$ cat config.mk
export PLATFORM = ihp-sg13g2
export DESIGN_NAME = cache_refill_unit_flat
export DESIGN_NICKNAME = d
export VERILOG_FILES = /design/src/rtl/cache_refill_unit_if.sv /design/src/rtl/cache_refill_unit.sv /design/src/flat_wrapper.sv
export SDC_FILE = /design/constraint.sdc
export NUM_CORES = 1
export LEC_CHECK = 0
export BUFFER_PORTS_ARGS = -buffer_cell sg13g2_buf_2
export CAP_MARGIN = 25
export CORE_MARGIN = 20
export CORE_UTILIZATION = 28
export CTS_BUF_LIST = sg13g2_buf_4 sg13g2_buf_8
export CTS_CLUSTER_SIZE = 4
export DETAILED_ROUTE_END_ITERATION = 16
export REMOVE_ABC_BUFFERS = 1
export SLEW_MARGIN = 10
export SYNTH_ARGS = -nofsm -noshare
export SYNTH_HDL_FRONTEND = slang
export SYNTH_SLANG_ARGS = --single-unit
$ cat constraint.sdc
create_clock -name clk -period 3.5 [get_ports clk]
set_clock_uncertainty 0.1 [all_clocks]
set_input_delay 0.7 -clock clk [delete_from_list [all_inputs] [get_ports clk]]
set_output_delay 0.7 -clock clk [all_outputs]
set_load 0.01 [all_outputs]
$ cat src/rtl/cache_refill_unit_if.sv
// Memory-side bus of the cache refill unit: one request channel plus a read-response channel.
interface cache_refill_unit_if #(
    parameter int ADDR_SIZE = 32
);
    logic                 mem_req_valid;
    logic                 mem_req_ready;
    logic [ADDR_SIZE-1:0] mem_req_addr;
    logic                 mem_req_write;
    logic [31:0]          mem_req_wdata;
    logic                 mem_resp_valid;
    logic [31:0]          mem_resp_data;

    // The refill unit issues requests and consumes responses.
    modport master (
        output mem_req_valid,
        output mem_req_addr,
        output mem_req_write,
        output mem_req_wdata,
        input  mem_req_ready,
        input  mem_resp_valid,
        input  mem_resp_data
    );

    // Main memory accepts requests and returns read words.
    modport slave (
        input  mem_req_valid,
        input  mem_req_addr,
        input  mem_req_write,
        input  mem_req_wdata,
        output mem_req_ready,
        output mem_resp_valid,
        output mem_resp_data
    );
endinterface

$ cat src/rtl/cache_refill_unit.sv
// Data-cache miss handler: refills a whole block on a read miss and
// forwards every store to memory (write-through, no write-allocate),
// stalling the core until each operation has completed.
module cache_refill_unit #(
    parameter int ADDR_SIZE   = 32,
    parameter int BLOCK_WORDS = 4
) (
    input  logic                 clk,
    input  logic                 rst,
    input  logic                 req_valid,
    input  logic [ADDR_SIZE-1:0] req_addr,
    input  logic                 req_write,
    input  logic [31:0]          req_wdata,
    input  logic                 cache_hit,
    output logic                 stall,
    output logic                 fill_enable,
    output logic [ADDR_SIZE-1:0] fill_addr,
    output logic [31:0]          fill_data,
    output logic                 fill_last,
    cache_refill_unit_if.master  mem_bus
);

    localparam int WordOffsetSize = $clog2(BLOCK_WORDS);
    // A single-word block still needs a one-bit counter to index.
    localparam int CountSize = (WordOffsetSize > 0) ? WordOffsetSize : 1;
    localparam logic [CountSize-1:0] LastCount = CountSize'(BLOCK_WORDS - 1);
    localparam logic [ADDR_SIZE-1:0] BlockMask = ADDR_SIZE'(BLOCK_WORDS * 4 - 1);

    typedef enum logic [2:0] {
        IDLE,
        WRITE_REQ,
        READ_REQ,
        FILL,
        RESUME
    } state_t;

    state_t               state;
    state_t               next_state;
    logic [CountSize-1:0] count;
    logic                 start_write;
    logic                 start_read;
    logic                 resp_accept;
    logic                 last_word;

    // Decode the events that drive both the FSM and the datapath registers.
    always_comb begin
        start_write = (state == IDLE) && req_valid && req_write;
        start_read  = (state == IDLE) && req_valid && !req_write && !cache_hit;
        resp_accept = (state == FILL) && mem_bus.mem_resp_valid;
        last_word   = resp_accept && (count == LastCount);
    end

    // State register; reset abandons any in-flight memory transaction.
    always_ff @(posedge clk) begin
        if (rst) begin
            state <= IDLE;
        end else begin
            state <= next_state;
        end
    end

    // Next-state logic.
    always_comb begin
        next_state = state;
        case (state)
            IDLE: begin
                if (start_write) begin
                    next_state = WRITE_REQ;
                end else if (start_read) begin
                    next_state = READ_REQ;
                end
            end
            WRITE_REQ: begin
                if (mem_bus.mem_req_ready) begin
                    next_state = RESUME;
                end
            end
            READ_REQ: begin
                if (mem_bus.mem_req_ready) begin
                    next_state = FILL;
                end
            end
            FILL: begin
                if (last_word) begin
                    next_state = RESUME;
                end
            end
            RESUME: begin
                next_state = IDLE;
            end
            default: begin
                next_state = IDLE;
            end
        endcase
    end

    // Registered memory request fields and word counter; the request address doubles as the fill base.
    always_ff @(posedge clk) begin
        if (rst) begin
            mem_bus.mem_req_valid <= 1'b0;
            mem_bus.mem_req_write <= 1'b0;
            mem_bus.mem_req_addr  <= '0;
            mem_bus.mem_req_wdata <= '0;
            count                 <= '0;
        end else begin
            if (start_write) begin
                mem_bus.mem_req_valid <= 1'b1;
                mem_bus.mem_req_write <= 1'b1;
                mem_bus.mem_req_addr  <= req_addr;
                mem_bus.mem_req_wdata <= req_wdata;
            end else if (start_read) begin
                mem_bus.mem_req_valid <= 1'b1;
                mem_bus.mem_req_write <= 1'b0;
                mem_bus.mem_req_addr  <= req_addr & ~BlockMask;
                count                 <= '0;
            end else if (mem_bus.mem_req_valid && mem_bus.mem_req_ready) begin
                mem_bus.mem_req_valid <= 1'b0;
            end
            if (resp_accept && !last_word) begin
                count <= count + CountSize'(1);
            end
        end
    end

    // Core stall and cache fill outputs, combinational so fills line up with memory responses.
    always_comb begin
        stall = ((state != IDLE) && (state != RESUME)) ||
                ((state == IDLE) && req_valid && (req_write || !cache_hit));
        fill_enable = resp_accept;
        fill_last   = last_word;
        fill_addr   = '0;
        fill_data   = '0;
        if (resp_accept) begin
            fill_addr = mem_bus.mem_req_addr + ADDR_SIZE'({count, 2'b00});
            fill_data = mem_bus.mem_resp_data;
        end
    end

endmodule

$ cat src/flat_wrapper.sv
// flat-port wrapper written by rule: the top's interface ports become plain ports
module cache_refill_unit_flat 
#(
    parameter int ADDR_SIZE   = 32,
    parameter int BLOCK_WORDS = 4
)
  (clk, rst, req_valid, req_addr, req_write, req_wdata, cache_hit, stall, fill_enable, fill_addr, fill_data, fill_last, mem_bus_mem_req_valid, mem_bus_mem_req_addr, mem_bus_mem_req_write, mem_bus_mem_req_wdata, mem_bus_mem_req_ready, mem_bus_mem_resp_valid, mem_bus_mem_resp_data);
  cache_refill_unit_if #(.ADDR_SIZE(ADDR_SIZE)) mem_bus_i ();
  input  logic clk;
  input  logic rst;
  input  logic req_valid;
  input  logic [ADDR_SIZE-1:0] req_addr;
  input  logic req_write;
  input  logic [31:0] req_wdata;
  input  logic cache_hit;
  output logic stall;
  output logic fill_enable;
  output logic [ADDR_SIZE-1:0] fill_addr;
  output logic [31:0] fill_data;
  output logic fill_last;
  output wire logic [$bits(mem_bus_i.mem_req_valid)-1:0] mem_bus_mem_req_valid;
  output wire logic [$bits(mem_bus_i.mem_req_addr)-1:0] mem_bus_mem_req_addr;
  output wire logic [$bits(mem_bus_i.mem_req_write)-1:0] mem_bus_mem_req_write;
  output wire logic [$bits(mem_bus_i.mem_req_wdata)-1:0] mem_bus_mem_req_wdata;
  input wire logic [$bits(mem_bus_i.mem_req_ready)-1:0] mem_bus_mem_req_ready;
  input wire logic [$bits(mem_bus_i.mem_resp_valid)-1:0] mem_bus_mem_resp_valid;
  input wire logic [$bits(mem_bus_i.mem_resp_data)-1:0] mem_bus_mem_resp_data;
  assign mem_bus_mem_req_valid = mem_bus_i.mem_req_valid;
  assign mem_bus_mem_req_addr = mem_bus_i.mem_req_addr;
  assign mem_bus_mem_req_write = mem_bus_i.mem_req_write;
  assign mem_bus_mem_req_wdata = mem_bus_i.mem_req_wdata;
  assign mem_bus_i.mem_req_ready = mem_bus_mem_req_ready;
  assign mem_bus_i.mem_resp_valid = mem_bus_mem_resp_valid;
  assign mem_bus_i.mem_resp_data = mem_bus_mem_resp_data;
  cache_refill_unit #(.ADDR_SIZE(ADDR_SIZE), .BLOCK_WORDS(BLOCK_WORDS)) u_core (.clk(clk), .rst(rst), .req_valid(req_valid), .req_addr(req_addr), .req_write(req_write), .req_wdata(req_wdata), .cache_hit(cache_hit), .stall(stall), .fill_enable(fill_enable), .fill_addr(fill_addr), .fill_data(fill_data), .fill_last(fill_last), .mem_bus(mem_bus_i));
endmodule
==> flow_summary.toml, run 1 <==
[min_path]
hold_class = "reg -> reg"

[sta]
tightest_slew_ns = 0.289
setup_violations = 0
worst_slack_ns = 0.739
fin_crit_ns = 2.76
fin_hold_ws_ns = 0.194
slew_headroom_pct = 88.5
fmax_mhz = 362
slew_violations = 0
min_period_over_period_pct = 78.9
hold_viol = 0
finalSetupTns_ns = 0
rsz0062_at_grt = "false"
fanout_violations = 1

[die]
coreArea_um2 = 25600
die_w_um = 202
dieArea_um2 = 40600
taps = 0
fp.dieH_um = 202
ioPinCount = 236
start_util_pct = 28.5
rows = 42

[pwr]
max-vdd-ir-drop_mv = 3.96
p_leak_nw = 996
p_per_area_nw_per_um2 = 198

[outcome]
outcome = "finished with violations"
violations = "max-fanout violations"

[flow_run]
maxCapViolations = 0

[setup_path]
crit_required_ns = 2.70
cp-start-kind = "input port"
cp_max_fo = 8
arrival_ns = 1.96
cp-end-kind = "primary output"
critPathKind = "in -> out"

[logic_synthesis]
yosysTopAreaCellShare_pct = 47.6
synth_common_cells = "nand2_1 (133), dfrbpq_1 (71), a21oi_1 (70), and2_1 (40), nor2_1 (39)"
ys_top_cells_by_area = "dfrbpq_1 (48%), nand2_1 (13%), a21oi_1 (8.7%)"
yosysMostFrequentCell = "nand2_1"
ys_seq_area_share_pct = 47.6
ys_warn_count = 1
synth_cell_types = 31
avgSynthCellArea_um2 = 15.0
ys_seq_elements = 71
synth_ff_type = "dfrbpq_1"
syn-instance-count = 487
synth_area_um2 = 7310
synth_top_area_cell = "dfrbpq_1"

[drt]
drt-pass1-iter-count = 4
drc = 0
wl_metal3_mm = 9.42
via_per_inst = 4.90
wl_per_cell_um = 25.2
num_vias = 4033
ant_nets = 0
drt_iter0_drc = 169
wl_metal4_um = 95
top_layer = "Metal4"
routed_wl_mm = 20.7
wl_metal2_mm = 11.2

[grt]
grt_max_degree = 17
grt_pass1_vias = 4154
grt_first_pass_wirelength_mm = 29.8
grt_overflow = 0
antenna_found_initial = 0
track_usage_pct = 6.62

[cts]
path_clk_slew_ns = 0.03
htree_levels = 4
clockBufferDepth = 2
cts_setup_buffers = 0
clk_latency_ns = 0.22
cts.sinks = 71
cts_hold_buf = 0
cts_resized = 0
tritoncts = "built"
clock-root-buffer = "buf_8"
cts_buffers = 17

[placement]
dp_hpwl_mm = 17.5
place.gp.congestion = 0.570
numPortBuffers = 235
post-place-ws_ns = 0.703
placed_area_um2 = 9790

[final_layout]
diodes = 0
areaGrowthSynthToFinish_pct = 40.1
finalNetCount = 919
finalInstanceArea_um2 = 10200
drive_above_1_share_pct = 31.6
-- power by group --
group | internal, W | switching [W]
Combinational | 0.000103 | 0.000127
Clock | 0.000361 | 0.000232
Sequential | 0.00117 | 0.0000359
-- path summary, 6_finish.rpt --
kind	start	endpoint	slack, ns	cells past startpoint
max	mem_bus_mem_resp_valid	fill_data[19]	0.74	8
min	u_core.mem_bus.mem_req_wdata[31]	u_core.mem_bus.mem_req_wdata[31]	0.19	2
max reg2reg	u_core.state[1]	u_core.mem_bus.mem_req_addr[26]	1.91	8
min reg2reg	u_core.mem_bus.mem_req_wdata[31]	u_core.mem_bus.mem_req_wdata[31]	0.19	2
-- worst max-delay path: stages --
cell	delay, ns
buf_2	0.05
nand4_1	0.26
inv_1	0.23
buf_1	0.18
buf_1	0.16
buf_1	0.17
and2_1	0.12
buf_2	0.09
-- final cells by class --
type                    instances  area [um2]
fillers                      1701       15400
flip-flops and latches         71        3480
multi-input cells             371        3320
repair buffers                278        2440
tie cells                      71         515
clock buffers                  17         401
clock inverters                 9        49.0
inverters                       6        32.7
-- state kept, by name (all words and copies together) (netlist names) --
name and cells:
u_core.state 3, u_core.mem_bus.mem_req_write 1, u_core.mem_bus.mem_req_addr 32, u_core.mem_bus.mem_req_wdata 32, u_core.mem_bus.mem_req_valid 1, u_core.count 2
-- layout by cell type (no fill, tap or decap) --
master,Yosys,layout
a21oi_1,70,70
a21oi_2,1,1
a22oi_1,5,5
and2_1,40,40
and3_1,2,2
and4_1,1,1
buf_1,15,43
buf_2,10,235
buf_8,6,17
dfrbpq_1,71,71
inv_1,6,15
nand2_1,133,133
nand2_2,1,1
nand2b_1,4,4
nand3_1,18,18
nand3b_1,1,1
nand4_1,11,11
nor2_1,39,39
nor2_2,1,1
nor2b_1,2,2
nor2b_2,1,1
nor3_2,2,2
nor4_2,2,2
o21ai_1,5,5
or2_1,1,1
or3_1,2,2
tiehi,1,71
xnor2_1,7,7
xor2_1,22,22
-- through the flow --
step	std cells	utilization [%]	power, W
detailed placement	797	38.2	0.00145
CTS	823	40.0	0.00205
global route	823	40.0	0.00211
global placement	797	38.2	0.00145
finish	823	40.0	0.00203
floorplan	519	-	0.00131
-- kinds of logic (layout without fill, tap and decap cells) --
family	after synthesis	after routing	share of synthesized area [%]
DFF	71	71	47.6
xor gates and xnor gates	29	29	5.76
AOI/OAI and AO/OA	81	81	10.3
and+or+nand+nor	261	261	29.4
other	1	71	0.0993
buffers and inverters	44	310	6.93
-- layer usage --
layer	up-vias	global-route usage, %
Metal5	-	0
Metal4	0	0
Metal2	1787	15.9
Metal3	19	11.1
Metal1	2227	-
(Power assumes the default switching activity.)
==> inputs of run 2 (changes only) <==
Clock period 3.5 ns to 2.4 ns, I/O delays scaled along.
==> flow_summary.toml, run 2 (synthesis results as in run 1) <==
[die]
ioPinCount = 236
fp.dieH_um = 202
die_w_um = 202
start_util_pct = 28.5
coreArea_um2 = 25600
taps = 0
dieArea_um2 = 40600
rows = 42

[final_layout]
utilization_pct = 40.2
finalNetCount = 927
reg_top3 = "u_core.mem_bus.mem_req_addr (32), u_core.mem_bus.mem_req_wdata (32), u_core.state (3)"
finalInstanceArea_um2 = 10300
final_cell_mix = "buf_2 (241), nand2_1 (133), dfrbpq_1 (71), tiehi (71), a21oi_1 (70)"
diodes = 0
areaGrowthSynthToFinish_pct = 41.0
final_common_cell = "buf_2"
nFillCells = 1681
drive_above_1_share_pct = 32.0
instances_no_fill = 831

[sta]
tightest_slew_ns = 0.251
setup_violations = 0
rsz0062_at_grt = "false"
slew_violations = 0
fin_crit_ns = 2.06
slew_headroom_pct = 90.0
fanout_violations = 1
fmax_mhz = 485
fin_hold_ws_ns = 0.196
hold_viol = 0
min_period_over_period_pct = 86.0

[setup_path]
critPathKind = "reg -> out"
cp-start-kind = "flop"
cpLargestDelayFamily = "simple AND/OR/NAND/NOR gates"
cp_cell_sequence = "nand4_1 > nor4_2 > buf_2 > buf_2 > nand4_1 > xor2_1 > nor2_1 > buf_2"
cp_common_cell = "buf_2"
cp-end-kind = "primary output"
reg2regPathDepth = 8
crit_slowest_cell = "dfrbpq_1"
crit_required_ns = 1.82
max_stage_delay_ns = 0.24
path_buf_inv = 3
r2r-end = "u_core.mem_bus.mem_req_addr[29]"
rr_startpoint = "u_core.state[1]"
cp_max_fo = 8
arrival_ns = 1.48
rrSetupSlack_ns = 0.79

[grt]
track_usage_pct = 6.59
grt_pass1_vias = 4231
grt_max_degree = 17
grt_first_pass_wirelength_mm = 29.6
antenna_found_initial = 0
grt_overflow = 0

[pwr]
p_total_w = 0.00297
p_leak_nw = 997
p_per_area_nw_per_um2 = 288
max-vdd-ir-drop_mv = 9.91

[cts]
cts.sinks = 71
clock-root-buffer = "buf_8"
clockBufferDepth = 2
htree_levels = 4
clk_latency_ns = 0.22
tritoncts = "built"
path_clk_slew_ns = 0.03
cts_buffers = 17

[placement]
numPortBuffers = 235
place_inst = 800
dp_hpwl_mm = 17.5
place.gp.congestion = 0.567
placed_area_um2 = 9820

[flow_run]
maxCapViolations = 0

[drt]
wl_per_cell_um = 25.2
drc = 0
num_vias = 4066
via_per_inst = 4.89
drt_iter0_drc = 113
drt-pass1-iter-count = 4
routed_wl_mm = 20.9
ant_nets = 0

[min_path]
hold_class = "reg -> reg"
hold_depth = 2
worstHoldStart = "u_core.mem_bus.mem_req_wdata[22]"
holdPathEnd = "u_core.mem_bus.mem_req_wdata[22]"

[outcome]
violations = "max-fanout violations"
outcome = "finished with violations"
run 2: cell count changes in the layout (fill, tap and decap cells not counted), sizes merged:
cell,change
buf,+8
run 2: stage by stage:
| stage | worst slack [ns] | TNS, ns |
|---|---|---|
| final | 0.336 | 0 |
| after CTS | 0.110 | 0 |
| after detailed placement | 0.359 | 0 |
| after floorplan | -0.648 | -19.97 |
| after global placement | 0.400 | 0 |
| after global routing | 0.171 | 0 |
run 2: where the power goes:
| part | internal, W | switching [W] |
|---|---|---|
| combinational | 0.000152 | 0.000183 |
| sequential | 0.00170 | 0.0000525 |
| clock | 0.000526 | 0.000347 |
run 2: timing repair:
item / CTS / global route
hold buffers: 0 / 0
resized for setup: 0 / 0
setup buffers: 0 / 5
setup endpoints to repair: 0 / 6
endpoints found under the hold margin: 0 / 0
run 2: worst max path at each step:
stage / startpoint / end / slack (ns) / depth (start not counted)
global placement: u_core.count[0] / fill_addr[22] / 0.40 / 7
CTS: u_core.count[0] / fill_addr[25] / 0.11 / 7
detailed placement: u_core.count[0] / fill_addr[25] / 0.36 / 7
global route: u_core.count[0] / fill_addr[25] / 0.17 / 8
floorplan: mem_bus_mem_resp_valid / fill_last / -0.65 / 4
finish: u_core.mem_bus.mem_req_addr[7] / fill_addr[25] / 0.34 / 8
run 2: worst reg2reg max path, stage delays in order, from the launching register on:
cell and delay (ns):
dfrbpq_1 0.25, nor2_2 0.08, nand3_1 0.07, buf_1 0.14, and2_1 0.21, buf_1 0.22, buf_1 0.21, nand2_1 0.09
a21oi_1 0.09
run 2: metal layers:
layer   vias up  part of all wire, %  wire, um  track usage [%]
Metal4        0                 0.40        83                0
Metal1     2243                    -         -                -
Metal2     1801                   54     11300             15.4
Metal3       22                   46      9550             11.3
Metal5        -                    0         0                0
run 2: area by class of cell:
cell class / instances / area (um2) / share of cell area (%)
clock inverters: 9 / 49.0 / 0.475
tie cells: 71 / 515 / 5.00
multi-input cells: 371 / 3320 / 32.2
repair buffers: 286 / 2510 / 24.4
clock buffers: 17 / 401 / 3.89
inverters: 6 / 32.7 / 0.317
flip-flops and latches: 71 / 3480 / 33.7
==> inputs of run 3 (changes only) <==
Settings changed: PLACE_DENSITY set to 0.67.
==> flow_summary.toml, run 3 (synthesis results as in run 1) <==
[outcome]
outcome = "finished with violations"
violations = "max-fanout violations"

[grt]
grt_overflow = 0
antenna_found_initial = 0
grt_first_pass_wirelength_mm = 29.6
grt_pass1_vias = 4180
track_usage_pct = 6.64
grt_max_degree = 17

[cts]
tritoncts = "built"
cts.sinks = 71
clockBufferDepth = 2
cts_buffers = 17
clk_latency_ns = 0.23
cts_setup_buffers = 0
clock-root-buffer = "buf_8"
path_clk_slew_ns = 0.03
htree_levels = 4

[setup_path]
cp-start-kind = "flop"
cp-end-kind = "primary output"
crit_required_ns = 1.82
arrival_ns = 1.65
cp_max_fo = 8
critPathKind = "reg -> out"

[final_layout]
areaGrowthSynthToFinish_pct = 40.4
reg_top3 = "u_core.mem_bus.mem_req_addr (32), u_core.mem_bus.mem_req_wdata (32), u_core.state (3)"
final_cell_mix = "buf_2 (238), nand2_1 (133), dfrbpq_1 (71), tiehi (71), a21oi_1 (70)"
final_common_cell = "buf_2"
utilization_pct = 40.1
nFillCells = 1682
diodes = 0
finalInstanceArea_um2 = 10300
finalNetCount = 922
drive_above_1_share_pct = 31.8

[placement]
placed_area_um2 = 9810
numPortBuffers = 235
place.gp.congestion = 0.557
dp_hpwl_mm = 17.3

[sta]
fin_hold_ws_ns = 0.193
min_period_over_period_pct = 93.1
setup_violations = 0
tightest_slew_ns = 0.318
rsz0062_at_grt = "false"
fmax_mhz = 448
fin_crit_ns = 2.23
slew_violations = 0
fanout_violations = 1
hold_viol = 0
slew_headroom_pct = 87.3

[die]
start_util_pct = 28.5
taps = 0
rows = 42
coreArea_um2 = 25600
die_w_um = 202
dieArea_um2 = 40600
fp.dieH_um = 202
ioPinCount = 236

[drt]
via_per_inst = 4.96
drt-pass1-iter-count = 4
ant_nets = 0
wl_metal3_mm = 9.55
wl_metal4_um = 250
drt_iter0_drc = 138
num_vias = 4099
wl_per_cell_um = 25.1
routed_wl_mm = 20.7
drc = 0
wl_metal2_mm = 10.9

[pwr]
p_per_area_nw_per_um2 = 289
max-vdd-ir-drop_mv = 3.55
p_total_w = 0.00296
p_leak_nw = 1000

[flow_run]
maxCapViolations = 0

[min_path]
hold_class = "reg -> reg"
run 3: changes by cell type in the layout (fill, tap and decap cells not counted):
| cell | previous run | this run |
|---|---|---|
| buf_1 | 45 | 43 |
| buf_2 | 241 | 238 |
run 3: repair_timing:
item | 4_1_cts | 5_1_grt
resized for setup | 0 | 1
setup endpoints to repair | 0 | 2
hold buffers | 0 | 0
run 3: layer usage:
layer / vias to the layer above / GRT usage [%] / part of all wire [%]
Metal1: 2238 / - / -
Metal2: 1817 / 15.5 / 53
Metal3: 44 / 11.5 / 46
Metal4: 0 / 0 / 1.2
Metal5: - / 0 / 0
run 3: final timing paths:
| kind | start | to | slack (ns) | cells past startpoint |
|---|---|---|---|---|
| max | u_core.count[0] | fill_addr[18] | 0.17 | 7 |
| min | u_core.mem_bus.mem_req_wdata[13] | u_core.mem_bus.mem_req_wdata[13] | 0.19 | 2 |
| max reg2reg | u_core.state[1] | u_core.mem_bus.mem_req_addr[13] | 0.95 | 7 |
| min reg2reg | u_core.mem_bus.mem_req_wdata[13] | u_core.mem_bus.mem_req_wdata[13] | 0.19 | 2 |
run 3: worst max-delay path: stages (launching register included):
cell	delay [ns]
dfrbpq_1	0.24
a22oi_1	0.20
nor4_2	0.30
buf_1	0.22
nand4_1	0.15
xnor2_1	0.15
nor2_1	0.08
buf_2	0.10
run 3: final cells by class:
type                            instances  area (um2)  area share (%)
Sequential cell                        71        3480            33.9
Multi-Input combinational cell        371        3320            32.3
Timing Repair Buffer                  281        2470            24.1
Tie cell                               71         515            5.02
Clock buffer                           17         401            3.91
Clock inverter                          9        49.0           0.477
Inverter                                6        32.7           0.318
run 3: report_power, final:
group	total [W]	switching, W	internal (W)
Clock	0.000869	0.000342	0.000526
Sequential	0.00176	0.0000520	0.00170
Combinational	0.000337	0.000186	0.000151
Total	0.00296	0.000580	0.00238
run 3: per-stage QoR:
step                worst slack, ns  setup TNS (ns)  std cells
CTS                           0.121               0        826
global placement              0.363               0        800
global route                0.00704               0        826
floorplan                    -0.648          -19.97        519
detailed placement            0.337               0        800
finish                        0.166               0        826
